### src/rtl/adder_arb_pkg.sv
// Shared types and helpers for the adder pipeline arbiter.
// Tag width is sized for the largest supported requester count; modules narrow it.
package adder_arb_pkg;

   localparam int unsigned C_NUM_REQ_MAX = 16;
   localparam int unsigned C_TAG_WIDTH   = $clog2(C_NUM_REQ_MAX);

   function automatic logic [C_TAG_WIDTH-1:0] onehot_to_idx(input logic [C_NUM_REQ_MAX-1:0] oh);
      logic [C_TAG_WIDTH-1:0] idx;
      idx = '0;
      for (int unsigned i = 0; i < C_NUM_REQ_MAX; i++) begin
         if (oh[C_TAG_WIDTH'(i)]) idx = C_TAG_WIDTH'(i);
      end
      return idx;
   endfunction

endpackage

### src/rtl/adder_pipeline_arbiter_rr.sv
// Round-robin arbiter: grants the first requester at or after the pointer,
// and moves the pointer one past the winner whenever a grant is taken.
module rr_arbiter
   import adder_arb_pkg::*;
#(
   parameter int unsigned C_NUM_REQ = 4
)(
   input  logic                 iclk,
   input  logic                 irst_n,
   input  logic [C_NUM_REQ-1:0] req,
   input  logic                 advance,
   output logic [C_NUM_REQ-1:0] grant
);

   localparam int unsigned C_PW = $clog2(C_NUM_REQ);

   logic [C_PW-1:0] ptr;
   logic [C_PW-1:0] ptr_nxt;
   logic [C_PW-1:0] gidx;
   int unsigned     idx;
   logic            found;

   always_comb begin
      grant = '0;
      found = 1'b0;
      idx   = 0;
      for (int unsigned i = 0; i < C_NUM_REQ; i++) begin
         idx = (32'(ptr) + i) % C_NUM_REQ;
         if (!found && req[C_PW'(idx)]) begin
            grant[C_PW'(idx)] = 1'b1;
            found             = 1'b1;
         end
      end
   end

   always_comb begin
      gidx    = C_PW'(onehot_to_idx(C_NUM_REQ_MAX'(grant)));
      ptr_nxt = (32'(gidx) == C_NUM_REQ - 1) ? '0 : gidx + 1'b1;
   end

   always_ff @(posedge iclk) begin
      if (!irst_n) begin
         ptr <= '0;
      end else if (advance) begin
         ptr <= ptr_nxt;
      end
   end

endmodule

### src/rtl/adder_pipeline_arbiter.sv
// Shares one external adder pipeline among several requesters; the winner's tag
// travels beside the operation and steers the registered result back to it.
module adder_pipeline_arbiter
   import adder_arb_pkg::*;
#(
   parameter int unsigned C_OPERAND_WIDTH = 3,
   parameter int unsigned C_NUM_REQ       = 4,
   parameter int unsigned C_ADDER_LATENCY = 2
)(
   input  logic                                 iclk,
   input  logic                                 irst_n,
   input  logic [C_NUM_REQ-1:0]                 i_req_valid,
   input  logic [C_NUM_REQ*C_OPERAND_WIDTH-1:0] i_req_a,
   input  logic [C_NUM_REQ*C_OPERAND_WIDTH-1:0] i_req_b,
   output logic [C_NUM_REQ-1:0]                 o_req_ready,
   output logic [C_OPERAND_WIDTH-1:0]           o_add_a,
   output logic [C_OPERAND_WIDTH-1:0]           o_add_b,
   input  logic [C_OPERAND_WIDTH:0]             i_add_r,
   output logic [C_NUM_REQ-1:0]                 o_rsp_valid,
   output logic [C_OPERAND_WIDTH:0]             o_rsp_data,
   output logic                                 o_busy
);

   localparam int unsigned W    = C_OPERAND_WIDTH;
   localparam int unsigned C_TW = $clog2(C_NUM_REQ);
   localparam int unsigned L    = C_ADDER_LATENCY;

   logic [C_NUM_REQ-1:0]       grant;
   logic [W-1:0]               sel_a;
   logic [W-1:0]               sel_b;
   logic [C_TW-1:0]            gidx;

   // Issue stage pairs with o_add_*; the L delay stages behind it line up with i_add_r.
   logic                       iss_v;
   logic [C_TW-1:0]            iss_tag;
   logic [L-1:0]               dly_v;
   logic [L-1:0][C_TW-1:0]     dly_tag;

   rr_arbiter #(
      .C_NUM_REQ (C_NUM_REQ)
   ) u_arb (
      .iclk    (iclk),
      .irst_n  (irst_n),
      .req     (i_req_valid),
      .advance (|o_req_ready),
      .grant   (grant)
   );

   always_comb begin
      o_req_ready = irst_n ? grant : '0;
      sel_a       = '0;
      sel_b       = '0;
      for (int unsigned k = 0; k < C_NUM_REQ; k++) begin
         if (grant[C_TW'(k)]) begin
            sel_a = i_req_a[k*W +: W];
            sel_b = i_req_b[k*W +: W];
         end
      end
      gidx = C_TW'(onehot_to_idx(C_NUM_REQ_MAX'(grant)));
   end

   always_ff @(posedge iclk) begin
      if (!irst_n) begin
         o_add_a     <= '0;
         o_add_b     <= '0;
         iss_v       <= 1'b0;
         iss_tag     <= '0;
         dly_v       <= '0;
         dly_tag     <= '0;
         o_rsp_valid <= '0;
         o_rsp_data  <= '0;
      end else begin
         if (|o_req_ready) begin
            o_add_a <= sel_a;
            o_add_b <= sel_b;
         end
         iss_v       <= |o_req_ready;
         iss_tag     <= gidx;
         dly_v       <= L'({dly_v, iss_v});
         dly_tag     <= (L*C_TW)'({dly_tag, iss_tag});
         o_rsp_valid <= dly_v[L-1] ? (C_NUM_REQ'(1) << dly_tag[L-1]) : '0;
         if (dly_v[L-1]) begin
            o_rsp_data <= i_add_r;
         end
      end
   end

   assign o_busy = iss_v | (|dly_v) | (|o_rsp_valid);

endmodule

### config.mk
export PLATFORM = ihp-sg13g2
export DESIGN_NAME = adder_pipeline_arbiter
export DESIGN_NICKNAME = d
export VERILOG_FILES = /design/src/rtl/adder_arb_pkg.sv /design/src/rtl/adder_pipeline_arbiter_rr.sv /design/src/rtl/adder_pipeline_arbiter.sv
export SDC_FILE = /design/constraint.sdc
export NUM_CORES = 1
export LEC_CHECK = 0
export ABC_AREA = 1
export BUFFER_PORTS_ARGS = -buffer_cell sg13g2_buf_4
export CAP_MARGIN = 20
export CORE_ASPECT_RATIO = 0.8
export CORE_UTILIZATION = 46
export CTS_BUF_LIST = sg13g2_buf_8
export DETAILED_ROUTE_END_ITERATION = 12
export GPL_ROUTABILITY_DRIVEN = 0
export PLACE_DENSITY = 0.81
export RECOVER_POWER = 25
export REMOVE_ABC_BUFFERS = 1
export SYNTH_ARGS = -nofsm -noshare
export SYNTH_HDL_FRONTEND = slang
export SYNTH_HIERARCHICAL = 1
export SYNTH_SLANG_ARGS = --single-unit
### constraint.sdc
create_clock -name iclk -period 2.3 [get_ports iclk]
set_clock_uncertainty 0.15 [all_clocks]
set_input_delay 0.115 -clock iclk [delete_from_list [all_inputs] [get_ports iclk]]
set_output_delay 0.115 -clock iclk [all_outputs]
set_load 0.05 [all_outputs]
# [After elaboration in Yosys (flattened, before gate mapping)]
# Cells that the tools add are included.
[classes] addsub=4 n_lt_le_gt_ge=8 eq_ne=1 shifts=1 muxes=36 n_bitwise=5 reduce_logical=14
[ops] op="3-bit 2-to-1 mux" n=8
[ops] op="4-bit 2-to-1 mux" n=5
[ops] op="2-bit by 3-bit < comparator with 1-bit output, second input constant" n=4
[ops] op="1-bit 2-to-1 mux" n=12
[ops] op="4-bit bitwise OR" n=3
[ops] op="1-bit binary-select mux with 2-bit select" n=4
[ops] op="1-bit demux with 2-bit select" n=4
[ops] op="2-bit by 1-bit >= comparator with 1-bit output, second input constant" n=4
[ops] op="4-bit OR reduction" n=2
[ops] op="1-bit logical AND" n=7
[ops] op="2-bit 2-to-1 mux" n=3
[ops] op="2-bit by 1-bit adder with 2-bit output, second input constant" n=2
[ops] op="2-bit adder, second input constant" n=2
[ops] op="1-bit by 2-bit left shift with 4-bit output, first input constant" n=1
[ops] op="1-bit logical NOT" n=3
[ops] op="2-bit equality test, second input constant" n=1
[ops] op="1-bit bitwise OR" n=2
[ops] op="2-bit AND reduction" n=1
[ops] op="2-bit OR reduction" n=1
[totals] register_bits=25 output_inout_bits=19 wordCells=79

# [Depth between registers and ports, before layout]
# Gate-level depths: netlist of the first run.
[depth] word_depth=17 mapped_depth=17 mapped_depth_nobuf=16

# [Cells and area by module]
# Netlist of the first run, hierarchy kept.
[modules_own_cells] module="adder_pipeline_arbiter" instances=1 cells_each=146 area_per_inst_um2=2155.5 seq_area_each_um2=1126.7
[modules_own_cells] module="rr_arbiter" instances=1 cells_each=93 area_per_inst_um2=898.1 seq_area_each_um2=98.0

# [Worst setup path before layout of the first run]
# No wires, ideal clock.
[synth_timing] path_kind="register to register" startpoint="register u_arb.ptr[0]" endpoint="register u_arb.ptr[0]" setup_ns=0.120 arrival_time_ns=1.452 required_time_ns=2.030 slack_ns=0.578 stages_incl_launch_ff=16 synth_period_minus_slack_ns=1.722 path_cell_list="dfrbpq_1 > buf_16 > xor2_1 > nand2_1 > nand2_2 > nor2_2 > nand2_2 > inv_2 > nand2_1 > nand4_1 > buf_8 > nor2_2 > a21oi_1 > nand2b_1 > nor2b_1 > nor2b_1"
[synth_via] word_cells_on_any_way=55 classes_between="add/sub (4); order compare (8); eq/ne (1); mux (28); bitwise (3); reduce/logical (11)"
[synth_lines] item="start: declaration" line_no="adder_pipeline_arbiter_rr.sv:17" text="logic [C_PW-1:0] ptr;"
[synth_lines] item="start signal: assignment" line_no="adder_pipeline_arbiter_rr.sv:45" text="ptr <= ptr_nxt;"
[synth_lines] item="parallel branches: the longest is 11 deep, another holds 2-bit by 3-bit < comparator with 1-bit output"
[synth_lines] item="4-bit 2-to-1 mux (*)" line_no="adder_pipeline_arbiter_rr.sv:29" text="if (!found && req[C_PW'(idx)]) begin"
[synth_lines] item="via grant[2]" line_no="adder_pipeline_arbiter.sv:28" text="logic [C_NUM_REQ-1:0] grant;"
[synth_lines] item="2-bit 2-to-1 mux (2 in series)" line_no="adder_arb_pkg.sv:12" text="if (oh[C_TAG_WIDTH'(i)]) idx = C_TAG_WIDTH'(i);"
[synth_lines] item="2-bit by 1-bit adder with 2-bit output or 2-bit equality test (tied branches)" line_no="adder_pipeline_arbiter_rr.sv:38" text="ptr_nxt = (32'(gidx) == C_NUM_REQ - 1) ? '0 : gidx + 1'b1;"
[synth_lines] item="2-bit 2-to-1 mux" line_no="adder_pipeline_arbiter_rr.sv:38"
# Mark *: on every way through the listed nets, which the timed path passes. The select of a mux whose other input is x is not followed.
# A chain may end at the register's enable or synchronous reset.

# [Worst setup path in the final report of the first run]
[layout_timing] startpoint="register u_arb.ptr[0]" endpoint="register o_add_a[1]"
[layout_via] word_cells_on_any_way=53 classes_between="add/sub (3); order compare (8); mux (28); bitwise (3); reduce/logical (11)"
[layout_lines] item="parallel branches: the longest is 11 deep, another holds 2-bit by 3-bit < comparator with 1-bit output"
[layout_lines] item="4-bit 2-to-1 mux (*)" line_no="adder_pipeline_arbiter_rr.sv:29"
[layout_lines] item="via grant[2]" line_no="adder_pipeline_arbiter.sv:28"
[layout_lines] item="4-bit 2-to-1 mux or 3-bit 2-to-1 mux (tied branches)" line_no="adder_pipeline_arbiter.sv:50, adder_pipeline_arbiter.sv:54"
[layout_lines] item="4-bit OR reduction or 3-bit 2-to-1 mux (tied branches)" line_no="adder_pipeline_arbiter.sv:73, adder_pipeline_arbiter.sv:54"
[layout_lines] item="end signal: assignment" line_no="adder_pipeline_arbiter.sv:74" text="o_add_a <= sel_a;"
[layout_lines] item="end: declaration" line_no="adder_pipeline_arbiter.sv:16" text="output logic [C_OPERAND_WIDTH-1:0] o_add_a,"
# Marks and branches as above.

==> results of run 1 <==
[worst max-delay path by stage]
stage / startpoint / to / slack (ns) / cells after the start
finish: u_arb/ptr[0] / o_add_a[1] / 0.23 / 14
global route: u_arb/ptr[0] / o_add_b[2] / 0.05 / 15
CTS: u_arb/ptr[0] / o_add_a[1] / 0.25 / 14
detailed placement: u_arb/ptr[0] / o_add_b[0] / 0.27 / 15
global placement: u_arb/ptr[0] / u_arb/ptr[0] / 0.35 / 14
floorplan: u_arb/ptr[0] / u_arb/ptr[0] / 0.40 / 13
[per-layer routing]
| metal | part of all wire [%] | global-route usage (%) | vias to the layer above |
|---|---|---|---|
| Metal1 | - | - | 923 |
| Metal2 | 49 | 16.9 | 722 |
| Metal3 | 50 | 12.3 | 12 |
| Metal4 | 0.52 | 0 | 0 |
| Metal5 | 0 | 0 | - |
[synthesized netlist by cell type (3+ instances only)]
master,n
nand3_1,19
nor2b_1,9
nor2_1,11
o21ai_1,17
nand2_2,10
dfrbpq_1,25
buf_1,3
nand2_1,68
a21oi_1,13
nor4_1,5
inv_1,35
nor2_2,6
[cells by family after synthesis]
group | count (synthesis)
buf+inv | 47
flops | 25
xor+xnor | 2
compound gates | 30
simple gates | 133
other cells | 2
[state kept, by name, summed over array words and instances, names as in the netlist]
signal and count:
o_rsp_data 4, dly_tag 4, o_rsp_valid 4, iss_tag 2, o_add_b 3, dly_v 2, iss_v 1, o_add_a 3
u_arb/ptr 2
[through the flow]
stage / power, mW / setup slack, ns
2_1_floorplan: 1.55 / 0.405
3_3_place_gp: 1.90 / 0.355
3_5_place_dp: 1.93 / 0.269
4_1_cts: 2.21 / 0.252
5_1_grt: 2.35 / 0.0480
6_report: 2.19 / 0.232
[cell type report]
cell class                      instances  area (um2)  share of cell area (%)
Clock buffer                            5         118                    2.95
Tie cell                               25         181                    4.55
Timing Repair Buffer                   68         826                    20.7
Sequential cell                        25        1220                    30.7
Multi-Input combinational cell        165        1410                    35.2
Clock inverter                          3        16.3                   0.409
Inverter                               38         220                    5.50
[where the power goes]
part	internal (mW)	switching, mW
combinational	0.383	0.751
sequential	0.741	0.0424
clock	0.164	0.108
[cells in the final DEF (no fill, tap or decap), drive strengths merged, types with 5 or more instances in the layout]
cell | netlist | routed
dfrbpq | 25 | 25
nor2b | 9 | 9
nor4 | 5 | 5
tiehi | 2 | 25
inv | 38 | 41
a21oi | 13 | 13
nand3 | 19 | 19
nor2 | 17 | 17
o21ai | 17 | 17
nand2 | 78 | 78
buf | 9 | 70
[critical path: stages (launching register included)]
cell and delay, ns:
dfrbpq_1 0.24, buf_1 0.20, xor2_1 0.18, nand2_1 0.08, nand2_2 0.05, nor2_2 0.05, nand2_2 0.04, inv_2 0.04
nand2_1 0.04, nand4_1 0.25, nor2_2 0.17, buf_1 0.17, nand3_1 0.11, nor2b_1 0.10, a21oi_1 0.07
==> impl_metrics.csv, run 1 <==
group,metric,value,unit
status,outcome,"finished, final reports clean",
placement,placedCellCount,318,
detailed_routing,wl_metal4,34,um
worst_setup_path,worstRegToRegCells,14,
layout,final_cells,329,
timing,maxSlewHeadroom,88.7,%
placement,portBuffers,52,
cts,ctsRootBufferMaster,"buf_8",
global_routing,grt_pass1_vias,1770,
detailed_routing,drt_iter0_drc,68,
floorplanning,core_area,6170,um2
cts,clkSlewWorstSetupHoldPaths,0.03,ns
floorplanning,die_height,108,um
flow_run,cap_violations,0,
power_and_ir_drop,vdd_drop_max,10.6,mV
worst_setup_path,critPathMaxFanout,8,
detailed_routing,ant_nets,0,
cts,post_cts.repair.setup_buffers,0,
worst_hold_path,hold_path_depth,3,
timing,timing.setup.tns,0,ns
logic_synthesis,yosysTopAreaCellShare,40.1,%
timing,min_period,2.07,ns
timing,hold_ws,0.0173,ns
logic_synthesis,synth_comb_area_leader,"simple AND/OR/NAND/NOR gates",
layout,syn_to_final_growth,30.7,%
worst_hold_path,worstHoldStart,"i_add_r[1]",
logic_synthesis,syn_inst,239,
floorplanning,start_util,49.5,%
detailed_routing,viasPerCell,5.04,
logic_synthesis,yosys.area_share.simple,36.2,%
logic_synthesis,ys_seq_area_share,40.1,%
logic_synthesis,synth_seq_cells,25,
global_routing,grt_pass1_wl,10700,um
timing,post-route-period-util,89.9,%
worst_hold_path,holdPathEnd,"o_rsp_data[1]",
timing,drv_fanout,0,
logic_synthesis,yosysTopAreaCell,"dfrbpq_1",
placement,placed_cell_area,3880,um2
global_routing,grt_overflow_total,0,
cts,cts.sinks,25,
logic_synthesis,mappedNetlistArea,3050,um2
detailed_routing,route.detailed.drc,0,
timing,rsz0062_at_grt,"false",
global_routing,antenna_found_initial,0,
cts,cts_buffer_depth,2,
logic_synthesis,syn-mean-instance-area,12.8,um2
floorplanning,top_level_ports,53,
logic_synthesis,synth_flop_cell,"dfrbpq_1",
worst_setup_path,start_kind,"flip-flop",
worst_setup_path,r2r_start,"u_arb/ptr[0]",
floorplanning,rows,18,
placement,dpl.hpwl,5560,um
detailed_routing,num_vias,1657,
cts,cts_hold_buf,3,
detailed_routing,wl_per_cell,20.0,um
cts,cts_buffers,5,
worst_setup_path,cp-end-kind,"flip-flop",
global_routing,grt_max_degree,9,
worst_setup_path,crit_type,"flip-flop to flip-flop",
worst_setup_path,arrival,1.93,ns
cts,insertion_delay,0.14,ns
logic_synthesis,ys_warn_count,4,
logic_synthesis,synthMuxAreaShare,0,%
timing,tightestPinTransition,0.284,ns
timing,drv_slew,0,
detailed_routing,wl_metal2,3250,um
floorplanning,nWellTaps,0,
layout,final_core_util,64.7,%
timing,finalHoldViolCount,0,
power_and_ir_drop,power.density,548,nW/um2
global_routing,track_usage,7.13,%
layout,final_cell_area,3990,um2
logic_synthesis,synth.area.top_cells,"dfrbpq_1, nand2_1, inv_1, nand3_1, o21ai_1",
timing,final-setup-viol-count,0,
worst_setup_path,regToRegEndpoint,"o_add_a[1]",
worst_setup_path,reg2reg_slack,0.23,ns
cts,htree_levels,2,
detailed_routing,firstDrtPassIters,4,
floorplanning,fp.dieArea,13600,um2
detailed_routing,wl_metal3,3280,um
power_and_ir_drop,power.leakage,156,nW
floorplanning,fp.dieW,126,um
detailed_routing,routed_wl,6570,um
logic_synthesis,ys_types,23,
layout,insertedDiodeCount,0,
layout,drive_gt1_share,20.1,%
worst_hold_path,hold_path_class,"input pin to flip-flop",
timing,max_freq,484,MHz
logic_synthesis,synthXorXnorAreaFrac,0.951,%
cts,cts_resized,0,
logic_synthesis,synth_compound_area_share,8.91,%
cts,tritoncts,"done",
layout,fillCellCount,344,
worst_setup_path,worstPathRequired,2.16,ns
layout,layout.nets,362,
Power figures use the tool's default switching activity.
==> run 2: changes to the inputs <==
ABC_AREA = unset   (was 1)
PLACE_DENSITY = 0.84   (was 0.81)
==> impl_metrics.csv, run 2 <==
group,metric,value,unit
worst_hold_path,hold_path_class,"input pin to flip-flop",
timing,max_freq,594,MHz
worst_setup_path,reg2reg_slack,0.62,ns
cts,cts_buffers,5,
timing,timing.setup.tns,0,ns
status,outcome,"finished, final reports clean",
floorplanning,fp.dieArea,11700,um2
detailed_routing,viasPerCell,5.26,
logic_synthesis,yosysTopAreaCell,"dfrbpq_1",
worst_setup_path,arrival,1.55,ns
cts,insertion_delay,0.14,ns
cts,tritoncts,"done",
worst_setup_path,r2r_start,"u_arb/ptr[1]",
layout,drive_gt1_share,23.9,%
timing,min_period,1.68,ns
global_routing,grt_overflow_total,0,
logic_synthesis,ys_warn_count,4,
cts,cts.sinks,25,
cts,htree_levels,2,
logic_synthesis,syn-mean-instance-area,17.6,um2
power_and_ir_drop,seqPwrFrac,56.5,%
layout,final_cell_mix,"buf_4, dfrbpq_1, tiehi",
detailed_routing,ant_nets,0,
placement,placed_cell_area,3260,um2
power_and_ir_drop,p_int,0.908,mW
floorplanning,fp.dieW,117,um
cts,ctsRootBufferMaster,"buf_8",
global_routing,grt_pass1_wl,8500,um
layout,insertedDiodeCount,0,
worst_setup_path,worstSetupStartpoint,"u_arb/ptr[1]",
worst_setup_path,critPathMaxFanout,8,
timing,drv_fanout,0,
logic_synthesis,ys_seq_area_share,50.0,%
logic_synthesis,synth_compound_area_share,15.6,%
timing,finalHoldViolCount,0,
cts,cts_buffer_depth,2,
worst_setup_path,start_kind,"flip-flop",
detailed_routing,num_vias,1168,
global_routing,grt_pass1_vias,1225,
worst_setup_path,max_stage_delay,0.31,ns
logic_synthesis,ys_types,29,
placement,portBuffers,52,
layout,largest_registers,"dly_tag (4), o_rsp_data (4), o_rsp_valid (4)",
power_and_ir_drop,vdd_drop_max,1.46,mV
timing,tightestPinTransition,0.327,ns
cts,clkSlewWorstSetupHoldPaths,0.03,ns
layout,layout.nets,255,
floorplanning,top_level_ports,53,
worst_hold_path,hold_path_depth,3,
cts,post_cts.repair.setup_buffers,0,
detailed_routing,wl_per_cell,24.0,um
logic_synthesis,synth_seq_cells,25,
placement,dpl.hpwl,4570,um
power_and_ir_drop,clkPwrFrac,22.7,%
timing,maxSlewHeadroom,87.0,%
worst_setup_path,cp-endpoint,"o_add_a[0]",
logic_synthesis,syn_inst,139,
power_and_ir_drop,power.density,353,nW/um2
worst_setup_path,path_cells,"a21o_1, a221oi_1, buf_1, nor2b_2, a221oi_1, or3_1, a22oi_1",
logic_synthesis,synth.area.top_cells,"dfrbpq_1, and2_1, a221oi_1, buf_8, a21oi_1",
power_and_ir_drop,sw_frac_of_total,22.4,%
detailed_routing,wl_metal2,2680,um
worst_setup_path,regToRegEndpoint,"o_add_a[0]",
layout,layout_commonest_cell,"buf_4",
cts,cts_hold_buf,0,
power_and_ir_drop,p_sw,0.263,mW
logic_synthesis,synth_comb_area_leader,"simple AND/OR/NAND/NOR gates",
worst_setup_path,cp-end-kind,"flip-flop",
cts,cts_resized,0,
layout,syn_to_final_growth,35.4,%
timing,post-route-period-util,73.3,%
global_routing,track_usage,6.83,%
logic_synthesis,synthMuxAreaShare,2.97,%
timing,drv_slew,0,
detailed_routing,wl_metal3,2460,um
logic_synthesis,yosysTopAreaCellShare,50.0,%
floorplanning,rows,16,
global_routing,grt_max_degree,9,
floorplanning,start_util,49.9,%
floorplanning,die_height,100,um
logic_synthesis,mappedNetlistArea,2450,um2
logic_synthesis,yosys.area_share.simple,21.9,%
power_and_ir_drop,power_frac_comb,20.8,%
worst_setup_path,crit_type,"flip-flop to flip-flop",
floorplanning,core_area,4910,um2
worst_setup_path,worstRegToRegCells,7,
logic_synthesis,synth_flop_cell,"dfrbpq_1",
detailed_routing,route.detailed.drc,0,
floorplanning,nWellTaps,0,
worst_setup_path,cp_slowest_cell,"a221oi_1",
worst_setup_path,worstPathRequired,2.16,ns
flow_run,cap_violations,0,
detailed_routing,routed_wl,5320,um
timing,final-setup-viol-count,0,
logic_synthesis,synth_common_cells,"dfrbpq_1, and2_1, nand2_1",
detailed_routing,firstDrtPassIters,4,
worst_hold_path,worstHoldStart,"i_req_b[11]",
layout,final_cell_area,3310,um2
logic_synthesis,synthXorXnorAreaFrac,0,%
detailed_routing,wl_metal4,179,um
worst_setup_path,critPathMostFrequentCell,"a221oi_1",
timing,rsz0062_at_grt,"false",
power_and_ir_drop,power.leakage,123,nW
detailed_routing,drt_iter0_drc,135,
global_routing,antenna_found_initial,0,
logic_synthesis,synth.most_common_cell,"dfrbpq_1",
[run 2: routing by layer]
layer / part of all wire [%] / track usage (%) / up-vias
Metal5: 0 / 0 / -
Metal4: 3.4 / 0.174 / 0
Metal3: 46 / 10.7 / 34
Metal2: 50 / 17.6 / 492
Metal1: - / - / 642
[run 2: worst max-delay path, delay by kind of cell, from the launching register on]
kind / cells / cell delay [ns]
and+or+nand+nor: 2 / 0.23
buffers and inverters: 1 / 0.23
AOI/OAI and AO/OA: 4 / 0.70
DFF: 1 / 0.24
[run 2: final cells by class]
class / count / area (um2)
fillers: 235 / 1590
clock inverters: 3 / 16.3
repair buffers: 60 / 733
clock buffers: 5 / 118
tie cells: 25 / 181
flip-flops and latches: 25 / 1220
multi-input cells: 95 / 991
inverters: 9 / 49.0
[run 2: cells by family after synthesis]
family,Yosys count
mux,4
flops,25
simple gates,57
buf+inv,17
other cells,2
compound gates,34
[run 2: stage by stage]
step | power, mW | setup slack, ns | cells | hold WS (ns) | util (%)
global placement | 0.907 | 0.743 | 214 | 0.101 | 66.4
CTS | 1.19 | 0.615 | 222 | 0.0374 | 69.2
finish | 1.17 | 0.615 | 222 | 0.0429 | 67.5
global route | 1.22 | 0.466 | 222 | 0.0483 | 67.5
floorplan | 0.807 | 0.637 | 154 | 0.0515 | -
detailed placement | 0.919 | 0.632 | 214 | 0.102 | 66.4
[run 2: power by group through the flow]
| stage | combinational, mW | clock (mW) | sequential [mW] |
|---|---|---|---|
| 2_1_floorplan | 0.103 | 0 | 0.703 |
| 3_3_place_gp | 0.242 | 0 | 0.664 |
| 3_5_place_dp | 0.252 | 0 | 0.668 |
| 4_1_cts | 0.252 | 0.270 | 0.663 |
| 5_1_grt | 0.264 | 0.287 | 0.664 |
| 6_report | 0.244 | 0.266 | 0.661 |
[run 2: how the worst min path moves through the flow]
stage | endpoint | slack (ns)
floorplan | dly_tag[0] | 0.05
global placement | dly_tag[1] | 0.10
detailed placement | dly_tag[0] | 0.10
CTS | o_add_b[2] | 0.04
global route | o_add_b[2] | 0.05
finish | o_add_b[2] | 0.04
==> run 3: changes to the inputs <==
ABC_AREA = 1   (was unset)
PLACE_DENSITY = 0.83   (was 0.84)
clock period = 1.5 ns   (was 2.3 ns; I/O delays follow)
==> impl_metrics.csv, run 3 (synthesis gave the netlist of run 1 again) <==
group,metric,value,unit
timing,min_period,1.90,ns
layout,final_cells,377,
placement,placedCellCount,350,
detailed_routing,num_vias,2062,
worst_setup_path,start_kind,"flip-flop",
worst_hold_path,worstHoldStart,"i_req_a[6]",
worst_setup_path,crit_buf_inv,3,
cts,tritoncts,"done",
worst_setup_path,cp.depth,15,
detailed_routing,drt_iter0_drc,265,
global_routing,track_usage,8.42,%
floorplanning,nWellTaps,0,
layout,fillCellCount,252,
worst_setup_path,max_stage_delay,0.27,ns
layout,syn_to_final_growth,55.9,%
timing,max_freq,526,MHz
timing,post-route-period-util,127,%
worst_setup_path,crit_type,"flip-flop to flip-flop",
floorplanning,top_level_ports,53,
worst_setup_path,cp-end-kind,"flip-flop",
layout,largest_registers,"dly_tag (4), o_rsp_data (4), o_rsp_valid (4)",
worst_setup_path,r2r_start,"u_arb/ptr[1]",
worst_hold_path,hold_path_class,"input pin to flip-flop",
timing,tightestPinTransition,0.229,ns
placement,portBuffers,52,
timing,drv_fanout,0,
layout,layout_commonest_cell,"nand2_1",
detailed_routing,ant_nets,0,
worst_setup_path,reg2reg_slack,-0.40,ns
cts,cts_buffers,5,
detailed_routing,viasPerCell,5.47,
global_routing,grt_pass1_vias,1953,
cts,cts.sinks,25,
cts,insertion_delay,0.15,ns
layout,final_core_util,77.1,%
worst_setup_path,critPathMostFrequentCell,"nand2_2",
worst_setup_path,arrival,1.78,ns
power_and_ir_drop,power.leakage,135,nW
floorplanning,start_util,49.5,%
power_and_ir_drop,vdd_drop_max,10.6,mV
timing,timing.setup.tns,-4.15,ns
worst_setup_path,cp-endpoint,"o_add_a[2]",
detailed_routing,firstDrtPassIters,4,
power_and_ir_drop,total_power,4.56,mW
timing,final-setup-viol-count,15,
worst_setup_path,cp_slowest_cell,"dfrbpq_2",
worst_setup_path,worstRegToRegCells,15,
layout,final_cell_mix,"nand2_1, buf_4, buf_1",
timing,maxSlewHeadroom,90.9,%
cts,cts_buffer_depth,2,
timing,drv_slew,0,
layout,drive_gt1_share,36.3,%
worst_setup_path,path_delay_family,"simple AND/OR/NAND/NOR gates",
floorplanning,fp.dieW,126,um
detailed_routing,wl_per_cell,24.0,um
global_routing,antenna_found_initial,0,
layout,insertedDiodeCount,0,
floorplanning,core_area,6170,um2
worst_setup_path,regToRegEndpoint,"o_add_a[2]",
cts,clkSlewWorstSetupHoldPaths,0.03,ns
layout,multi_input_area,1550,um2
layout,layout.nets,410,
power_and_ir_drop,power.density,958,nW/um2
cts,htree_levels,2,
worst_setup_path,worstPathRequired,1.38,ns
placement,dpl.hpwl,5660,um
status,outcome,"finished, violations left",
status,violations,"negative setup slack",
detailed_routing,routed_wl,9050,um
timing,rsz0062_at_grt,"true",
global_routing,grt_max_degree,9,
worst_setup_path,worstSetupStartpoint,"u_arb/ptr[1]",
floorplanning,die_height,108,um
floorplanning,fp.dieArea,13600,um2
layout,regArea,1230,um2
timing,setup_ws,-0.400,ns
global_routing,grt_pass1_wl,12500,um
cts,ctsRootBufferMaster,"buf_8",
worst_setup_path,critPathMaxFanout,8,
detailed_routing,route.detailed.drc,0,
global_routing,grt_overflow_total,0,
floorplanning,rows,18,
timing,finalHoldViolCount,0,
worst_setup_path,path_cells,"xor2_1, nand2_1, nand2_2, nand2_2, buf_2, nor3_2, nor2_2, nand2_2, nor2_2, buf_1, nand2_2, buf_8, nand3_1, nor2b_1, a21oi_2",
flow_run,cap_violations,0,
-- run 3: changes by cell type in the layout (fill, tap and decap cells not counted), moves of 13 or more --
cell / previous run / this run
inv_1: 12 / 32
buf_2: 0 / 13
buf_8: 5 / 18
nand3_1: 1 / 19
nand2_1: 10 / 45
and2_1: 15 / 0
nand2_2: 0 / 33
buf_1: 19 / 43
-- run 3: tightest hold or removal path, delay by kind of cell --
family / cells / cell delay (ns)
buffers and inverters: 1 / 0.06
AOI/OAI and AO/OA: 2 / 0.11
and+or+nand+nor: 2 / 0.08
-- run 3: how the worst min path moves through the flow --
stage / end / slack, ns / cells past startpoint
floorplan: dly_tag[0] / 0.004 / 2
global placement: o_rsp_data[0] / 0.1 / 3
detailed placement: o_rsp_data[0] / 0.09 / 3
CTS: o_add_a[0] / 0.04 / 5
global route: o_add_a[0] / 0.06 / 4
finish: o_add_a[0] / 0.05 / 5
-- run 3: final cells by class --
type                    instances  share of cell area (%)
clock buffers                   5                    2.48
tie cells                      25                    3.81
repair buffers                116                    30.0
multi-input cells             165                    32.5
clock inverters                 3                   0.343
flip-flops and latches         25                    25.8
inverters                      38                    5.07
-- run 3: what timing repair did --
action / 4_1_cts / 5_1_grt
hold endpoints to repair: 4 / 0
endpoints found under the setup margin: 15 / 15
pin swaps: 17 / 17
hold buffers: 4 / 0
setup buffers: 9 / 13
gates resized for setup: 42 / 35
cloned: 0 / 0
-- run 3: layer usage --
metal	vias up	track usage (%)	wire, um
Metal1	1015	-	-
Metal2	905	20.9	4200
Metal3	140	13.6	3940
Metal4	2	0.220	910
Metal5	-	0	0
-- run 3: power by group --
part | switching, mW | internal, mW
Clock | 0.172 | 0.252
Combinational | 1.59 | 1.32
Sequential | 0.0878 | 1.14
Total | 1.85 | 2.71
-- run 3: stage by stage --
| step | hold WS [ns] | instance area [um2] | worst slack [ns] |
|---|---|---|---|
| floorplan | 0.00435 | 3030 | -0.395 |
| global placement | 0.0950 | 4160 | -0.305 |
| detailed placement | 0.0934 | 4160 | -0.338 |
| CTS | 0.0435 | 4600 | -0.236 |
| global route | 0.0590 | 4760 | -0.513 |
| finish | 0.0519 | 4760 | -0.400 |
